$ cat config.mk
export PLATFORM = ihp-sg13g2
export DESIGN_NAME = mac_share_scheduler
export DESIGN_NICKNAME = d
export VERILOG_FILES = /design/src/rtl/mac_share_scheduler.sv
export SDC_FILE = /design/constraint.sdc
export NUM_CORES = 1
export LEC_CHECK = 0
export ABC_CLOCK_PERIOD_IN_PS = 2150
export BUFFER_PORTS_ARGS = -buffer_cell sg13g2_buf_4
export CAP_MARGIN = 20
export CORE_ASPECT_RATIO = 1.2
export CORE_MARGIN = 22
export CORE_UTILIZATION = 25
export CTS_BUF_LIST = sg13g2_buf_4 sg13g2_buf_8 sg13g2_buf_16
export DETAILED_ROUTE_END_ITERATION = 7
export GPL_TIMING_DRIVEN = 0
export SETUP_SLACK_MARGIN = 0.1
export SLEW_MARGIN = 20
export SYNTH_ARGS = -nofsm -noshare
export SYNTH_HDL_FRONTEND = slang
export SYNTH_SLANG_ARGS = --single-unit
export TNS_END_PERCENT = 5
$ cat constraint.sdc
create_clock -name clk -period 2.15 [get_ports clk]
set_clock_uncertainty 0.1 [all_clocks]
set_input_delay 0.3225 -clock clk [delete_from_list [all_inputs] [get_ports clk]]
set_output_delay 0.3225 -clock clk [all_outputs]
set_load 0.01 [all_outputs]
$ cat src/rtl/mac_share_scheduler.sv
// mac_share_scheduler: round-robin time-sharing of one MAC engine between N
// filter stages, sequencing tap index and first/last flags per granted job.
`default_nettype none

module mac_share_scheduler #(
    parameter int N  = 4,
    parameter int CW = 8
) (
    input  logic            clk,
    input  logic            rst,
    input  logic [N-1:0]    req,
    input  logic [N*CW-1:0] len,
    input  logic            clr_ovr,
    output logic [N-1:0]    grant,
    output logic            busy,
    output logic [CW-1:0]   tap_idx,
    output logic            first,
    output logic            last,
    output logic [N-1:0]    done,
    output logic [N-1:0]    overrun
);

    localparam int PW = (N > 1) ? $clog2(N) : 1;
    localparam logic [N-1:0] ONE = N'(1);

    typedef enum logic [1:0] {
        IDLE = 2'd0,
        RUN  = 2'd1,
        DONE = 2'd2
    } state_t;

    state_t          state;
    logic [N-1:0]    pending;
    logic [PW-1:0]   ptr;
    logic [PW-1:0]   owner;
    logic [CW-1:0]   tap_max;

    logic [PW-1:0]   win;
    logic            win_vld;
    logic [N-1:0]    win_oh;
    logic [N-1:0]    take;
    logic [CW-1:0]   win_len;

    // Scan downward so the candidate closest to the pointer is assigned last.
    always_comb begin
        logic [PW-1:0] idx;
        win     = ptr;
        win_vld = 1'b0;
        idx     = '0;
        for (int k = N - 1; k >= 0; k--) begin
            idx = PW'((int'(ptr) + k) % N);
            if (pending[idx]) begin
                win     = idx;
                win_vld = 1'b1;
            end
        end
    end

    assign win_oh  = ONE << win;
    assign take    = (state != RUN && win_vld) ? win_oh : '0;
    assign win_len = len[int'(win)*CW +: CW];

    always_ff @(posedge clk or negedge rst) begin
        if (!rst) begin
            state   <= IDLE;
            pending <= '0;
            overrun <= '0;
            ptr     <= '0;
            owner   <= '0;
            tap_max <= '0;
            grant   <= '0;
            busy    <= 1'b0;
            tap_idx <= '0;
            first   <= 1'b0;
            last    <= 1'b0;
            done    <= '0;
        end else begin
            // A request landing on its own grant edge re-queues rather than overruns.
            pending <= (pending & ~take) | req;
            overrun <= (overrun & ~{N{clr_ovr}}) | (req & pending & ~take);

            case (state)
                IDLE, DONE: begin
                    done <= '0;
                    if (win_vld) begin
                        state   <= RUN;
                        grant   <= win_oh;
                        owner   <= win;
                        busy    <= 1'b1;
                        tap_idx <= '0;
                        first   <= 1'b1;
                        last    <= (win_len <= CW'(1));
                        tap_max <= (win_len == '0) ? '0 : win_len - 1'b1;
                    end else begin
                        state <= IDLE;
                    end
                end
                RUN: begin
                    if (last) begin
                        state   <= DONE;
                        grant   <= '0;
                        busy    <= 1'b0;
                        first   <= 1'b0;
                        last    <= 1'b0;
                        tap_idx <= '0;
                        done    <= grant;
                        ptr     <= (owner == PW'(N - 1)) ? '0 : owner + 1'b1;
                    end else begin
                        tap_idx <= tap_idx + 1'b1;
                        first   <= 1'b0;
                        last    <= ((tap_idx + 1'b1) == tap_max);
                    end
                end
                default: state <= IDLE;
            endcase
        end
    end

endmodule

`default_nettype wire

$ cat ihp-sg13g2_excerpts/config.mk
# Some lines of ihp-sg13g2/config.mk
# The design's config.mk overrides what is set with ?=.
export DONT_USE_CELLS += \
sg13g2_lgcp_1 \
sg13g2_sighold \
sg13g2_slgcp_1 \
sg13g2_dfrbp_2
export IO_PLACER_V ?= Metal2
export IO_PLACER_H ?= Metal3
export CORE_MARGIN ?= 17.5
export PLACE_DENSITY ?= 0.65
export MIN_ROUTING_LAYER    ?= Metal2
export MAX_ROUTING_LAYER    ?= Metal5
$ cat ihp-sg13g2_excerpts/tech.lef
# Some lines of ihp-sg13g2/lef/sg13g2_tech.lef
LAYER Metal2
  TYPE ROUTING ;
  DIRECTION VERTICAL ;
  PITCH 0.48 ;
  WIDTH 0.20 ;
END Metal2
LAYER Metal3
  TYPE ROUTING ;
  DIRECTION HORIZONTAL ;
  PITCH 0.42 ;
  WIDTH 0.20 ;
END Metal3
LAYER Metal4
  TYPE ROUTING ;
  DIRECTION VERTICAL ;
  PITCH 0.48 ;
  WIDTH 0.20 ;
END Metal4
LAYER Metal5
  TYPE ROUTING ;
  DIRECTION HORIZONTAL ;
  PITCH 0.42 ;
  WIDTH 0.20 ;
END Metal5
# Some lines of ihp-sg13g2/lef/sg13g2_stdcell.lef
SITE CoreSite
  CLASS CORE ;
  SIZE 0.48 BY 3.78 ;
END CoreSite
$ cat ihp-sg13g2_excerpts/setRC.tcl
# Some lines of ihp-sg13g2/setRC.tcl
# kohm/um and pF/um, for estimates until the routed wires are extracted.
set_layer_rc -layer Metal2 -resistance 2.53519E-03 -capacitance 1.69121E-04
set_layer_rc -layer Metal3 -resistance 1.54329E-03 -capacitance 1.82832E-04
set_layer_rc -layer Metal4 -resistance 6.31424E-04 -capacitance 1.66454E-04
set_layer_rc -layer Metal5 -resistance 6.84051E-04 -capacitance 8.57431E-05
set_wire_rc -signal -resistance 2.07259E-03 -capacitance 1.73072E-04
set_wire_rc -clock -resistance 2.48603E-03 -capacitance 1.44812E-04
$ cat ihp-sg13g2_excerpts/cells.lib
/* Parts of the Liberty data used for synthesis and timing (excerpt, values as in the source).
   Cells: for some kinds of gate, the type with the most total area after synthesis of the first
   run. Some cells of the worst setup path after synthesis of the first run are included. Delay
   tables are given for some arcs of that path, cut to the rows and columns near its slews and
   loads. Everything else is left out. */
/* ihp-sg13g2/lib/sg13g2_stdcell_typ_1p20V_25C.lib */
library (sg13g2_stdcell_typ_1p20V_25C) {
  delay_model : table_lookup;
  capacitive_load_unit (1,pf);
  leakage_power_unit : "1pW";
  time_unit : "1ns";
  voltage_unit : "1V";
  input_threshold_pct_fall : 50;
  input_threshold_pct_rise : 50;
  nom_temperature : 25;
  nom_voltage : 1.2;
  output_threshold_pct_fall : 50;
  output_threshold_pct_rise : 50;
  slew_lower_threshold_pct_fall : 20;
  slew_lower_threshold_pct_rise : 20;
  slew_upper_threshold_pct_fall : 80;
  slew_upper_threshold_pct_rise : 80;
  operating_conditions (sg13g2_stdcell_typ_1p20V_25C) {
    process : 1;
    temperature : 25;
    voltage : 1.2;
  }
  lu_table_template (TIMING_DELAY_7x7ds1) {
    variable_1 : input_net_transition;
    variable_2 : total_output_net_capacitance;
  }
  cell (sg13g2_buf_8) {
    area : 23.5872;
    pin (X) {
      direction : "output";
      function : "A";
      timing () {
        related_pin : "A";
        timing_sense : positive_unate;
        timing_type : combinational;
        cell_fall (TIMING_DELAY_7x7ds1) {
          index_1 ("0.0186, 0.0966, 0.174");
          index_2 ("0.001, 0.1872, 0.312");
          values ( \
            "0.0630408, 0.128584, 0.164302", \
            "0.100198, 0.166951, 0.202729", \
            "0.124937, 0.193854, 0.229647" \
          );
        }
      }
    }
    pin (A) {
      direction : "input";
      capacitance : 0.00856578;
      rise_capacitance : 0.00870885;
      fall_capacitance : 0.00842272;
    }
  }
  cell (sg13g2_dfrbpq_1) {
    area : 48.9888;
    cell_leakage_power : 510.516;
    pin (Q) {
      direction : "output";
      function : "IQ";
    }
    pin (CLK) {
      direction : "input";
      capacitance : 0.00276968;
      rise_capacitance : 0.00296935;
      fall_capacitance : 0.00253673;
    }
    pin (D) {
      direction : "input";
      capacitance : 0.00141962;
      rise_capacitance : 0.00140953;
      fall_capacitance : 0.00142972;
    }
    pin (RESET_B) {
      direction : "input";
      capacitance : 0.00508666;
      rise_capacitance : 0.00509659;
      fall_capacitance : 0.00507838;
    }
    ff (IQ,IQN) {
      clear : "RESET_B'";
      clocked_on : "CLK";
      next_state : "D";
    }
  }
  cell (sg13g2_nand2_2) {
    area : 10.8864;
    pin (Y) {
      direction : "output";
      function : "!(A*B)";
      timing () {
        related_pin : "B";
        timing_sense : negative_unate;
        timing_type : combinational;
        cell_fall (TIMING_DELAY_7x7ds1) {
          index_1 ("0.0966, 0.174, 0.3294");
          index_2 ("0.001, 0.0468, 0.078");
          values ( \
            "0.0573555, 0.170153, 0.237361", \
            "0.0707263, 0.201703, 0.271956", \
            "0.0874377, 0.253501, 0.332187" \
          );
        }
      }
    }
    pin (A) {
      direction : "input";
      capacitance : 0.00559162;
      rise_capacitance : 0.00568422;
      fall_capacitance : 0.00549903;
    }
    pin (B) {
      direction : "input";
      capacitance : 0.00571313;
      rise_capacitance : 0.00595231;
      fall_capacitance : 0.00547395;
    }
  }
  cell (sg13g2_nand3_1) {
    area : 9.072;
    cell_leakage_power : 87.1848;
    pin (Y) {
      direction : "output";
      function : "!(A*B*C)";
    }
    pin (A) {
      direction : "input";
      capacitance : 0.00287977;
      rise_capacitance : 0.00291574;
      fall_capacitance : 0.0028438;
    }
    pin (B) {
      direction : "input";
      capacitance : 0.00300949;
      rise_capacitance : 0.00311491;
      fall_capacitance : 0.00290407;
    }
    pin (C) {
      direction : "input";
      capacitance : 0.00297917;
      rise_capacitance : 0.00310025;
      fall_capacitance : 0.00285809;
    }
  }
  cell (sg13g2_o21ai_1) {
    area : 9.072;
    cell_leakage_power : 126.64;
    pin (Y) {
      direction : "output";
      function : "!((A1+A2)*B1)";
      timing () {
        related_pin : "A1";
        timing_sense : negative_unate;
        timing_type : combinational;
        cell_rise (TIMING_DELAY_7x7ds1) {
          index_1 ("0.0186, 0.0966, 0.174");
          index_2 ("0.001, 0.0234");
          values ( \
            "0.0668415, 0.223627", \
            "0.0953483, 0.256032", \
            "0.113884, 0.283765" \
          );
        }
      }
    }
    pin (A1) {
      direction : "input";
      capacitance : 0.00337155;
      rise_capacitance : 0.00346418;
      fall_capacitance : 0.00327892;
    }
    pin (A2) {
      direction : "input";
      capacitance : 0.0033406;
      rise_capacitance : 0.00352754;
      fall_capacitance : 0.00315366;
    }
    pin (B1) {
      direction : "input";
      capacitance : 0.00320963;
      rise_capacitance : 0.00329962;
      fall_capacitance : 0.00311964;
    }
  }
  cell (sg13g2_or3_1) {
    area : 12.7008;
    pin (X) {
      direction : "output";
      function : "(A+B+C)";
      timing () {
        related_pin : "B";
        timing_sense : positive_unate;
        timing_type : combinational;
        cell_fall (TIMING_DELAY_7x7ds1) {
          index_1 ("0.0186, 0.0966");
          index_2 ("0.001, 0.0234, 0.039");
          values ( \
            "0.128107, 0.203094, 0.240933", \
            "0.156272, 0.231527, 0.269774" \
          );
        }
      }
    }
    pin (A) {
      direction : "input";
      capacitance : 0.00259423;
      rise_capacitance : 0.00260481;
      fall_capacitance : 0.00258366;
    }
    pin (B) {
      direction : "input";
      capacitance : 0.00252763;
      rise_capacitance : 0.00256438;
      fall_capacitance : 0.00249088;
    }
    pin (C) {
      direction : "input";
      capacitance : 0.00240308;
      rise_capacitance : 0.00249939;
      fall_capacitance : 0.00230678;
    }
  }
}
=== Use of the excerpt's cells after synthesis of the first run ===
{| class="wikitable"
|+ Instances and area
! cell !! count !! total area (um2)
|-
| dfrbpq_1 || 41 || 2008.5
|-
| nand3_1 || 46 || 417.3
|-
| o21ai_1 || 45 || 408.2
|-
| buf_8 || 3 || 70.8
|-
| or3_1 || 1 || 12.7
|-
| nand2_2 || 1 || 10.9
|-
| other types (25) || 166 || 1594.5
|-
| total || 303 || 4523.0
|}

=== Worst setup path after synthesis of the first run, arc by arc ===
OpenSTA, ideal clock, no wires.

* Kind: reg-to-reg
* Clock arrival at the launching flip-flop: 0.0000 ns

{| class="wikitable"
|+ Arcs
! cell !! pins !! edges !! slew at the input (ns) !! load capacitance (pF) !! cell delay (ns)
|-
| dfrbpq_1 || CLK to Q || rise to fall || 0.0000 || 0.0181 || 0.1872
|-
| or3_1 || B to X || fall to fall || 0.0636 || 0.0054 || 0.1590
|-
| and4_2 || C to X || fall to fall || 0.0416 || 0.0084 || 0.1083
|-
| buf_8 || A to X || fall to fall || 0.0326 || 0.0397 || 0.0834
|-
| buf_16 || A to X || fall to fall || 0.0307 || 0.0326 || 0.0745
|-
| o21ai_1 || A1 to Y || fall to rise || 0.0225 || 0.0031 || 0.0831
|-
| nand3_1 || B to Y || rise to fall || 0.0692 || 0.0057 || 0.1000
|-
| a22oi_1 || B1 to Y || fall to rise || 0.0763 || 0.0198 || 0.1936
|-
| nand2_2 || B to Y || rise to fall || 0.2039 || 0.0154 || 0.1173
|-
| nor4_2 || A to Y || fall to rise || 0.0805 || 0.0023 || 0.1390
|-
| nand2b_1 || A_N to Y || rise to rise || 0.0850 || 0.0014 || 0.0817
|}

* Arrival: 1.3272 ns
* Required time: 1.9305 ns
* Path slack: 0.6033 ns

==> results.md, run 1 <==
Run status:
- The run finished with clean final reports.

Die:
- The area of the placeable core is 17,600 µm².
- Measured along the y axis, the die boundary spans 191 µm.
- The initialized floorplan defines 38 standard-cell rows.
- The overall die area is between 30,000 and 40,000 µm².
- For this configuration, the core starts out at a cell density of 0.257.
- The die is approximately 170 µm wide.
- For this design the top-level I/O count stands at 62.
- Across the placement rows, the number of tap cells is 0.

Synth:
- The average cell area after synthesis is 14.9 µm².
- For this run, the number of Yosys warnings is 1.
- By area the synthesized netlist is led by sg13g2_dfrbpq_1 (44%), sg13g2_nand3_1 (9.2%), sg13g2_o21ai_1 (9.0%).
- Summed over all instances, the cell type with the most area after synthesis is sg13g2_dfrbpq_1.
- The netlist area before placement is 4520 µm².
- The share of synthesized area in the top cell type comes to 0.444.
- The share of the Yosys chip area taken by registers is 0.444.
- The synthesized instance count is 303.
- Synthesis produced a netlist with a net count of 342.
- The total of flip-flops plus latches after synthesis is 41.
- The number of different library cells in the post-synthesis netlist is 31.

STA:
- In the finished design, the share of the clock period the worst path needs comes to 0.885.
- For this run, the top clock speed supported by timing is 526 MHz.
- At the pin with the least slew margin, the transition time is 0.260 ns.
- The max-fanout violation count came to 0.
- The final hold violation count was 0.
- Setup slack closes at roughly 0.25 ns.
- Setup repair after global routing could not meet its margin everywhere.
- The count of endpoints failing setup in the final report is 0.
- On the final layout, the worst hold slack is roughly 0.19 ns.
- The number of max-slew violations in the final report is 0.
- The shortest period the worst path allows is 1.90 ns.
- Measured against its own limit, the worst slew margin works out to 0.896.
- After routing, the total negative slack on setup checks comes to 0 ns.

Detailed routing:
- The first-pass iteration count of the detailed router is 4.
- The count of nets left with antenna violations once routing finished came out at 0.
- The mean routed wirelength per cell is around 26 µm.
- The total wirelength of the detailed-routed design is 10.5 mm.
- The number of vias in the routed layout is 2,429.
- For this block, the initial DRC count from the detailed router was 107.
- The remaining routing DRC violations is 0.
- The mean number of vias per cell is around 6.0.

Final layout:
- The total number of nets in the final design is 437.
- The number of antenna diodes in the final layout is 0.
- The finished layout holds between 400 and 500 standard cells, fillers aside.
- The fraction of layout instances using a drive strength above 1 is 0.213.
- For this run, the share of the core covered by cells in the final layout is 0.332.
- The finished cells cover 5830 µm².
- The layout overhead on the synthesized area is 28.9%.

Placed design:
- The total of buffers placed on input and output ports is 61.
- The placement-stage worst setup slack is 0.229 ns.
- The estimated wirelength of the detail-placed design is 8.72 mm.
- The total placed instance area is approximately 5500 µm².
- In this run, placement finished with an instance count of ~380.
- Routability-driven placement finished with a final weighted congestion of 0.539.

Clocking:
- The number of H-tree levels is 3.
- Clock-pin slew was measured on the worst setup and hold paths at roughly 0.030 ns.
- The largest buffer count on any clock path is 2.
- The number of clock buffers added by TritonCTS is 9.
- The buffer type at the clock tree root is sg13g2_buf_8.
- The post-cts hold buffer count is 0.
- At the later pin of the worst-skew pair, clock insertion delay measures 0.17 ns.
- The sink count of the clock tree is 41.
- TritonCTS built the clock tree.

Worst setup path:
- The worst setup path category is register to register.
- For the worst setup path, the data required time is 2.10 ns.
- The worst flop-to-flop path startpoint is pending[0].
- For the worst flop-to-flop path, the logic depth is 11.
- STA classifies the critical path endpoint as a register.
- The reg2reg setup slack is about 0.25 ns.
- STA puts the critical path data arrival time at 1.86 ns.
- The endpoint identified for the worst register-to-register timing path is last.
- STA classifies the critical path startpoint as a register.
- Along the worst path, the maximum fanout reaches 8.

Flow run:
- The count of max-cap constraint violations is 0.

GRT:
- The first global-routing pass estimated 16.5 mm of wire.
- The total overflow left after global routing is 0.
- The maximum number of pins on one net before global-route repair is 9.
- The number of global-route vias before repair is 2,477.
- The initial antenna violation count is 0.
- Across every metal layer, demand over resource in global routing totals 0.0455.

Min path:
- The startpoint identified for the worst hold timing path is overrun[3].
- The worst hold path terminates at overrun[3].
- Along the worst hold path, the cell count comes to 2.
- The worst hold path belongs to the class register to register.

Power and ir drop:
- Across the VDD grid, the largest voltage drop is 5.76 mV.
- Summing internal, switching and leakage power gives 3.33 mW.
- For this design the static power due to leakage is 769 nW.
- For this design the ratio of total power to cell area is 571 nW/µm².
repair_timing:
action	4_1_cts	5_1_grt
endpoints found under the setup margin	0	8
gates resized for setup	0	0
setup buffers	0	5
layout by cell type, fill, tap and decap left out, drive strengths merged, types with 6 or more instances in the layout:
master / instances
and2: 10
o21ai: 45
dfrbpq: 41
nand3: 46
a21oi: 19
a21o: 6
xnor2: 9
a22oi: 9
xor2: 6
nand2: 36
nand2b: 13
nor2: 14
inv: 23
buf: 108
worst max-delay path by stage:
stage | start | slack, ns | cells after the start | endpoint
after floorplan | pending[3] | 0.60 | 10 | last
after global placement | pending[3] | 0.38 | 10 | last
after detailed placement | pending[3] | 0.23 | 11 | last
after CTS | pending[0] | 0.21 | 11 | last
after global routing | pending[0] | 0.09 | 11 | last
final | pending[0] | 0.25 | 11 | last
state kept, by name, indices dropped and copies added (netlist names):
name     count
busy         1
done         4
first        1
grant        4
last         1
overrun      4
owner        2
pending      4
ptr          2
state        2
tap_idx      8
tap_max      8
critical path: stages, from the launching register on:
cell and delay, ns:
sg13g2_dfrbpq_1 0.24, sg13g2_nand3b_1 0.14, sg13g2_and4_2 0.15, sg13g2_buf_8 0.09, sg13g2_buf_16 0.07, sg13g2_buf_1 0.15, sg13g2_o21ai_1 0.13, sg13g2_nand3_1 0.12
sg13g2_a22oi_1 0.21, sg13g2_nand2_2 0.12, sg13g2_nor4_2 0.17, sg13g2_nand2b_1 0.09
layer usage:
| layer | routed length, µm | share of wire | up-vias | track usage |
|---|---|---|---|---|
| Metal2 | 6130 | 0.58 | 1105 | 0.125 |
| Metal4 | 160 | 0.015 | 0 | 0 |
| Metal1 | - | - | 1282 | - |
| Metal5 | 0 | 0 | - | 0 |
| Metal3 | 4220 | 0.40 | 42 | 0.0651 |
report_power, final:
| part | internal [mW] | total [mW] | switching [mW] |
|---|---|---|---|
| clock network | 0.317 | 0.518 | 0.201 |
| logic | 0.615 | 1.32 | 0.704 |
| registers | 1.35 | 1.49 | 0.140 |
| total | 2.29 | 3.33 | 1.04 |
cell families after synthesis:
group / Yosys count / synth area share
XOR/XNOR: 15 / 0.0481
flip-flops: 41 / 0.444
AO/OA/AOI/OAI: 79 / 0.168
buffers and inverters: 31 / 0.0670
multiplexers: 4 / 0.0160
AND/OR/NAND/NOR: 133 / 0.257
cell usage after synthesis:
library cell / instances
sg13g2_buf_16: 1
sg13g2_buf_1: 6
sg13g2_buf_8: 3
sg13g2_a22oi_1: 9
sg13g2_and2_1: 10
sg13g2_nand2_2: 1
sg13g2_buf_4: 2
sg13g2_nand3_1: 46
sg13g2_mux2_1: 4
sg13g2_buf_2: 3
sg13g2_nor4_1: 1
sg13g2_or3_1: 1
sg13g2_nand2b_1: 13
sg13g2_or2_2: 1
sg13g2_a21oi_1: 18
sg13g2_nor2b_1: 2
sg13g2_xnor2_1: 9
sg13g2_nand4_1: 4
sg13g2_a21oi_2: 1
sg13g2_and4_2: 1
sg13g2_a21o_1: 6
sg13g2_and3_1: 1
sg13g2_o21ai_1: 45
sg13g2_dfrbpq_1: 41
sg13g2_inv_1: 16
sg13g2_nand3b_1: 1
sg13g2_nor4_2: 1
sg13g2_nand2_1: 35
sg13g2_nor2_1: 14
sg13g2_nor3_1: 1
sg13g2_xor2_1: 6
final cells by class:
type | instances | area [µm²]
clock buffers | 9 | 212
repair buffers | 84 | 1060
inverters | 16 | 87.1
fillers | 1169 | 11800
plain buffers | 15 | 216
clock inverters | 7 | 38.1
multi-input cells | 231 | 2210
flip-flops and latches | 41 | 2010
(Power assumes the default switching activity.)
==> run 2: changes to the inputs <==
--- a/config.mk
+++ b/config.mk
@@ -14,7 +14,7 @@
 export CTS_BUF_LIST = sg13g2_buf_4 sg13g2_buf_8 sg13g2_buf_16
 export DETAILED_ROUTE_END_ITERATION = 7
 export GPL_TIMING_DRIVEN = 0
-export SETUP_SLACK_MARGIN = 0.1
+export SETUP_SLACK_MARGIN = 0.05
 export SLEW_MARGIN = 20
 export SYNTH_ARGS = -nofsm -noshare
 export SYNTH_HDL_FRONTEND = slang
==> constraint.sdc (replaced) <==
create_clock -name clk -period 2.15 [get_ports clk]
set_clock_uncertainty 0.1 [all_clocks]
set_input_delay 0.3225 -clock clk [delete_from_list [all_inputs] [get_ports clk]]
set_output_delay 0.3225 -clock clk [all_outputs]
set_load 0.1 [all_outputs]
==> run 2 against run 1 <==
Count of clock-buffer cells in the layout did not move. Hold slack barely moved. Critical path type unchanged. First-iteration DRC count rose by 10%. Wire length fell by 0.48%. Combinational power rose by 29%. Design area fell by 0.40%. Die area did not move. Final cell count fell by 0.74%. Clock power barely moved.
==> results.md, run 2 (same netlist as run 1, synthesis figures left out) <==
Clocking:
- The source-to-sink clock delay at the later pin of the worst-skew pair is 0.17 ns (about the same).
- Clock tree synthesis selected as its root buffer the cell sg13g2_buf_8.
- The largest buffer count on any clock path came to 2 (unchanged).
- TritonCTS built the clock tree.
- The number of H-tree levels is 3 (unchanged).
- The clock transition at the registers of the reported paths is 0.03 ns (about the same).
- The post-cts hold buffer count is 0 (unchanged).
- The sink count of the clock tree is 41 (unchanged).
- The number of cells upsized or downsized after cts came to 0 (unchanged).
- The number of buffers created by CTS is 9 (unchanged).

Final layout:
- Leaving out fill and tap cells, the most frequent cell in the layout is sg13g2_buf_4.
- The total number of nets in the final design is 434 (-0.69%).
- The final antenna diode count is 0 (unchanged).
- The share of the core filled with cells is 0.330 (-0.00134).
- The final design area excluding fillers is 5810 µm² (-0.40%).
- In the final layout, the registers with the most flip-flops are tap_idx: 8 flops, tap_max: 8 flops.
- The fraction of layout instances using a drive strength above 1 is 0.213 (-0.000900).
- Leaving out fill and tap cells, the most frequent cells in the layout are sg13g2_buf_4 (63), sg13g2_nand3_1 (46), sg13g2_o21ai_1 (45), sg13g2_dfrbpq_1 (41), sg13g2_nand2_1 (35).
- The number of filler cells placed in the layout came to 1,171 (+0.17%).
- The layout overhead on the synthesized area is 28.4%.

Worst setup path:
- The largest driver fanout on the critical path is 8 (unchanged).
- The slowest stage of the critical path is the sg13g2_a22oi_1 cell.
- The data arrival time of the critical path was 1.84 ns (-0.02 ns).
- The data required time at the worst endpoint is 2.10 ns (about the same).
- The maximum cell stage delay along the critical path was 0.26 ns (+0.02 ns).
- The nature of the critical path startpoint is a register.
- The signal on the critical path passes through nand2b_1, nand3_1, a21oi_1, buf_4, buf_1, nand3_1, a22oi_1, and2_1, a21o_1, a22oi_1.
- STA classifies the critical path endpoint as a register.
- The critical path is of the register to register type.

GRT:
- The first-pass GRT wire length is 16.5 mm (unchanged).
- The total routing resource utilization after global routing is 0.0455 (unchanged).
- The initial antenna violation count is 0 (unchanged).
- The maximum number of pins on one net before global-route repair is 9 (unchanged).
- The number of global-route vias before repair is 2,477 (unchanged).
- The leftover overflow at the end of global routing is 0 (unchanged).

Die:
- The tapcell count came to 0 (unchanged).
- The count of pins on the block boundary came to 62 (unchanged).
- The cell row count is 38 (unchanged).
- The overall die area is 31,900 µm² (unchanged).
- The die outline width is 167 µm (unchanged).
- The initial core utilization is 0.257 (unchanged).
- The area of the placeable core is 17,600 µm² (unchanged).
- The height of the die is 191 µm (unchanged).

Placed design:
- The routability congestion estimate from global placement is 0.539 (unchanged).
- The placement-stage worst setup slack is 0.229 ns (unchanged).
- The total of buffers placed on input and output ports is 61 (unchanged).
- The total placed instance area is 5540 µm² (unchanged).
- The estimated wirelength of the detail-placed design is 8.72 mm (unchanged).

Detailed routing:
- The wire length on Metal2 is 6.07 mm (-1.1%).
- The mean number of vias per cell is 6.02 (-0.16%).
- The iteration-0 DRC count of the detailed router is 118 (+10%).
- The remaining antenna violation count after routing is 0 (unchanged).
- The remaining routing DRC violations is 0 (unchanged).
- The total wirelength of the detailed-routed design is 10.5 mm (-0.48%).
- The length of routed Metal4 wiring is 196 µm (+23%).
- The number of vias in the routed layout came to 2,407 (-0.91%).
- The mean routed wirelength per cell is 26.2 µm (+0.26%).
- The Metal3 routed wirelength is 4.20 mm (-0.47%).
- The first-pass iteration count of the detailed router is 4 (unchanged).

STA:
- Setup repair after global routing left no endpoint under its margin.
- The final hold violation count is 0 (unchanged).
- The number of max-slew violations in the final report is 0 (unchanged).
- The final cycle utilization of the critical path came to 0.882 (-0.00278).
- The achievable frequency is 527 MHz (+0.31%).
- The tightest slew margin relative to the limit is 0.890 (-0.00651).
- The max-fanout violation count was 0 (unchanged).
- The actual transition at the worst max-transition pin came to 0.277 ns (+0.0163 ns).
- The setup TNS after final layout is 0 ns (unchanged).
- The count of endpoints failing setup in the final report is 0 (unchanged).
- The shortest period the worst path allows is 1.90 ns (-0.00597 ns).
- The post-layout worst setup margin is 0.254 ns (+0.00597 ns).

Power and ir drop:
- The power per unit of standard cell area is 640 nW/µm² (+12%).
- The maximum resistive drop on vdd is 8.48 mV (+47%).
- The total power after layout came to 3.72 mW (+12%).
- The leakage power figure came to 770 nW (+0.15%).

Min path:
- The class of the tightest hold or removal check is register to register.

Run status:
- The run finished with clean final reports.

Flow run:
- The count of max-cap constraint violations was 0 (unchanged).
## run 2: report_power, final
part,internal (mW),switching [mW]
clock network,0.317,0.200
registers,1.35,0.140
logic,0.608,1.10
## run 2: layer usage
metal	global-route usage	vias up	part of all wire
Metal5	0	-	0
Metal4	0	0	0.019
Metal3	0.0651	46	0.40
Metal2	0.125	1086	0.58
Metal1	-	1275	-
## run 2: final cells by class
class,instances,area (µm²),area share
plain buffers,15,216,0.0372
clock buffers,9,212,0.0366
clock inverters,7,38.1,0.00656
inverters,16,87.1,0.0150
multi-input cells,231,2210,0.381
flip-flops and latches,41,2010,0.346
repair buffers,81,1030,0.178
## run 2: path summary, 6_finish.rpt
check,start,to,slack (ns),depth (start not counted)
max in group asynchronous,rst,overrun[0],0.93,4
max,ptr[0],tap_max[6],0.25,10
min in group asynchronous,rst,tap_max[7],0.44,2
max reg2reg,ptr[0],tap_max[6],0.25,10
min,owner[1],owner[1],0.19,2
min reg2reg,owner[1],owner[1],0.19,2
## run 2: through the flow
step | instances | hold WS (ns)
5_1_grt | 400 | 0.203
6_report | 400 | 0.192
4_1_cts | 398 | 0.192
2_1_floorplan | 303 | 0.170
3_3_place_gp | 364 | 0.183
3_5_place_dp | 382 | 0.182
## run 2: worst max-delay path, delay by kind of cell, from the launching register on
family | cells | cell delay, ns
simple gates | 4 | 0.58
compound gates | 4 | 0.57
buf+inv | 2 | 0.31
flops | 1 | 0.21
## run 2: what timing repair did
item / 4_1_cts / 5_1_grt
setup buffers: 0 / 2
hold endpoints to repair: 0 / 0
setup endpoints to repair: 0 / 1
==> run 3: changes to the inputs <==
--- a/config.mk
+++ b/config.mk
@@ -5,7 +5,7 @@
 export SDC_FILE = /design/constraint.sdc
 export NUM_CORES = 1
 export LEC_CHECK = 0
-export ABC_CLOCK_PERIOD_IN_PS = 2150
+export ABC_CLOCK_PERIOD_IN_PS = 1700
 export BUFFER_PORTS_ARGS = -buffer_cell sg13g2_buf_4
 export CAP_MARGIN = 20
 export CORE_ASPECT_RATIO = 1.2
==> constraint.sdc (replaced) <==
create_clock -name clk -period 1.7 [get_ports clk]
set_clock_uncertainty 0.1 [all_clocks]
set_input_delay 0.255 -clock clk [delete_from_list [all_inputs] [get_ports clk]]
set_output_delay 0.255 -clock clk [all_outputs]
set_load 0.1 [all_outputs]
==> run 3 against run 2 <==
Critical endpoint is now tap_max[2]. Sequential share of layout area is 1.3 points lower. Combinational power is 38% higher. Sequential cell count unchanged. Via count is 5.2% higher. Wire length rose by 4.1%. Setup slack worse by 0.22 ns. Non-clock buffer count grew 20. First-iteration DRC count unchanged. Design area increased by 4.7%. Hold slack worse by 0.033 ns.
==> results.md, run 3 (same netlist as run 1, synthesis figures left out) <==
Detailed routing:
- The total wirelength of the detailed-routed design is 10.9 mm (+4.1%).
- The remaining routing DRC violations is 0 (unchanged).
- The first-pass iteration count of the detailed router was 4 (unchanged).
- The mean number of vias per cell is 6.03 (+0.18%).
- The number of vias in the routed layout is 2,532 (+5.2%).
- The mean routed wirelength per cell is 26.0 µm (-0.84%).
- The iteration-0 DRC count of the detailed router is 118 (unchanged).
- The remaining antenna violation count after routing is 0 (unchanged).

Die:
- The count of pins on the block boundary was 62 (unchanged).
- The overall die area is 31,900 µm² (unchanged).
- The tapcell count is 0 (unchanged).
- The initial core utilization is 0.257 (unchanged).
- The area of the placeable core was 17,600 µm² (unchanged).
- The cell row count is 38 (unchanged).
- The height of the die was 191 µm (unchanged).
- The die outline width is 167 µm (unchanged).

Min path:
- The path class of the tightest hold or removal check is primary input to register.
- The beginning of the worst hold path is req[1].
- The worst min-delay path endpoint is pending[1].
- The hold path depth is 3 (+1).

Final layout:
- In the layout the commonest cells are sg13g2_buf_4 (67), sg13g2_nand3_1 (46), sg13g2_o21ai_1 (45), sg13g2_nand2_1 (34), sg13g2_buf_1 (33).
- The number of cells in the finished layout apart from fillers is 420 (+5.0%).
- The area growth from synthesis to layout is 34.3%.
- The share of the core filled with cells is 0.346 (+0.0154).
- The leading cell type in the layout, fill and taps excluded is sg13g2_buf_4.
- The total number of nets in the final design is 454 (+4.6%).
- The final antenna diode count is 0 (unchanged).
- In the final layout, the registers with the most flip-flops are tap_idx: 8 flops, tap_max: 8 flops.
- The fraction of layout instances using a drive strength above 1 was 0.269 (+0.0565).

Placed design:
- The total of buffers placed on input and output ports was 61 (unchanged).
- The routability congestion estimate from global placement is 0.548 (+1.7%).
- The number of instances in the placed design was 383 (+0.26%).
- The estimated wirelength of the detail-placed design is 8.71 mm (about the same).

Power and ir drop:
- The total power after layout came to 4.91 mW (+32%).
- The leakage power figure came to 759 nW (-1.5%).
- The power per unit of standard cell area is 808 nW/µm² (+26%).
- The maximum resistive drop on vdd was 24.3 mV (+190%).

GRT:
- The number of global-route vias before repair was 2,562 (+3.4%).
- The initial antenna violation count came to 0 (unchanged).
- The maximum number of pins on one net before global-route repair is 9 (unchanged).
- The total routing resource utilization after global routing is 0.0475 (+0.00195).
- The first-pass GRT wire length is 17.1 mm (+3.5%).
- The leftover overflow at the end of global routing is 0 (unchanged).

Clocking:
- The cell sitting at the root of the clock tree is a sg13g2_buf_8.
- The number of buffers created by CTS came to 9 (unchanged).
- The clock tree from TritonCTS is done.
- The source-to-sink clock delay at the later pin of the worst-skew pair was 0.17 ns (about the same).
- The clock transition at the registers of the reported paths is 0.03 ns (about the same).
- The number of H-tree levels was 3 (unchanged).
- The largest buffer count on any clock path is 2 (unchanged).
- The sink count of the clock tree came to 41 (unchanged).

STA:
- The count of endpoints failing setup in the final report came to 0 (unchanged).
- The final cycle utilization of the critical path came to 0.982 (+0.100).
- The max-fanout violation count is 0 (unchanged).
- The worst hold-check slack is 0.159 ns (-0.0332 ns).
- The actual transition at the worst max-transition pin is 0.251 ns (-0.0255 ns).
- The number of max-slew violations in the final report is 0 (unchanged).
- The tightest slew margin relative to the limit is 0.900 (+0.0102).
- Setup repair after global routing could not meet its margin everywhere.
- The achievable frequency is 599 MHz (+14%).
- The final hold violation count is 0 (unchanged).
- The shortest period the worst path allows was 1.67 ns (-0.226 ns).
- The setup TNS after final layout was 0 ns (unchanged).

Worst setup path:
- The reg2reg setup slack is 0.03 ns (-0.22 ns).
- The worst setup path category is register to register.
- The largest driver fanout on the critical path was 7 (-1).
- The data required time at the worst endpoint is 1.65 ns (-0.45 ns).
- In this run the critical register-to-register path is captured at tap_max[2].
- The nature of the critical path startpoint is a register.
- The category of the worst setup path capture point is a register.
- The worst flop-to-flop path startpoint is pending[3].
- The number of cells on the worst reg-to-reg path came to 12 (+2).
- The data arrival time of the critical path was 1.62 ns (-0.22 ns).

Flow run:
- The count of max-cap constraint violations is 0 (unchanged).

Run status:
- The flow ran to the end, and the final reports show no timing, DRC or antenna violations.
## run 3: cell types whose count changed in the layout (fill, tap and decap cells not counted), sizes merged
cell  delta
buf     +20
## run 3: cell type report
type                       count  area, µm²
sequential                    41       2020
buffer                        15        218
clock buffer                   9        212
fill                        1162      11500
clock inverter                 7       38.1
multi-input combinational    231       2240
timing repair buffer         101       1260
inverter                      16       87.1
## run 3: critical path, stage by stage (launching register included)
cell and delay [ns]:
sg13g2_dfrbpq_2 0.20, sg13g2_or3_1 0.16, sg13g2_and4_2 0.11, sg13g2_buf_8 0.08, sg13g2_buf_2 0.11, sg13g2_o21ai_1 0.11, sg13g2_nand3_1 0.14, sg13g2_a22oi_1 0.11
sg13g2_buf_2 0.12, sg13g2_buf_1 0.10, sg13g2_o21ai_1 0.07, sg13g2_a21oi_1 0.09, sg13g2_a21oi_1 0.05
## run 3: how the worst max path moves through the flow
stage | startpoint | end | slack, ns | depth (start not counted)
2_1_floorplan | tap_idx[0] | last | 0.10 | 10
3_3_place_gp | pending[3] | last | -0.06 | 10
3_5_place_dp | pending[0] | last | -0.21 | 11
4_1_cts | pending[2] | tap_max[7] | 0.03 | 13
5_1_grt | pending[2] | tap_max[7] | -0.09 | 11
6_report | pending[3] | tap_max[2] | 0.03 | 12
## run 3: power by group
part           switching, mW  internal [mW]
Clock                  0.265          0.401
Sequential             0.175           1.73
Combinational           1.45          0.885
## run 3: routing by layer
layer,wire (µm),track usage,vias up
Metal1,-,-,1318
Metal2,6200,0.129,1173
Metal3,4520,0.0687,41
Metal4,179,0,0
Metal5,0,0,-
## run 3: what timing repair did
item / CTS / global route
pin swaps: 14 / 21
endpoints found under the setup margin: 9 / 9
gates resized for setup: 21 / 5
setup buffers: 17 / 4
hold buffers: 0 / 0
## run 3: metrics by stage
stage / instance area (µm²) / setup WS (ns)
CTS: 6030 / 0.0319
finish: 6080 / 0.0300
global route: 6080 / -0.0907
detailed placement: 5560 / -0.211
floorplan: 4540 / 0.100
global placement: 5420 / -0.0589
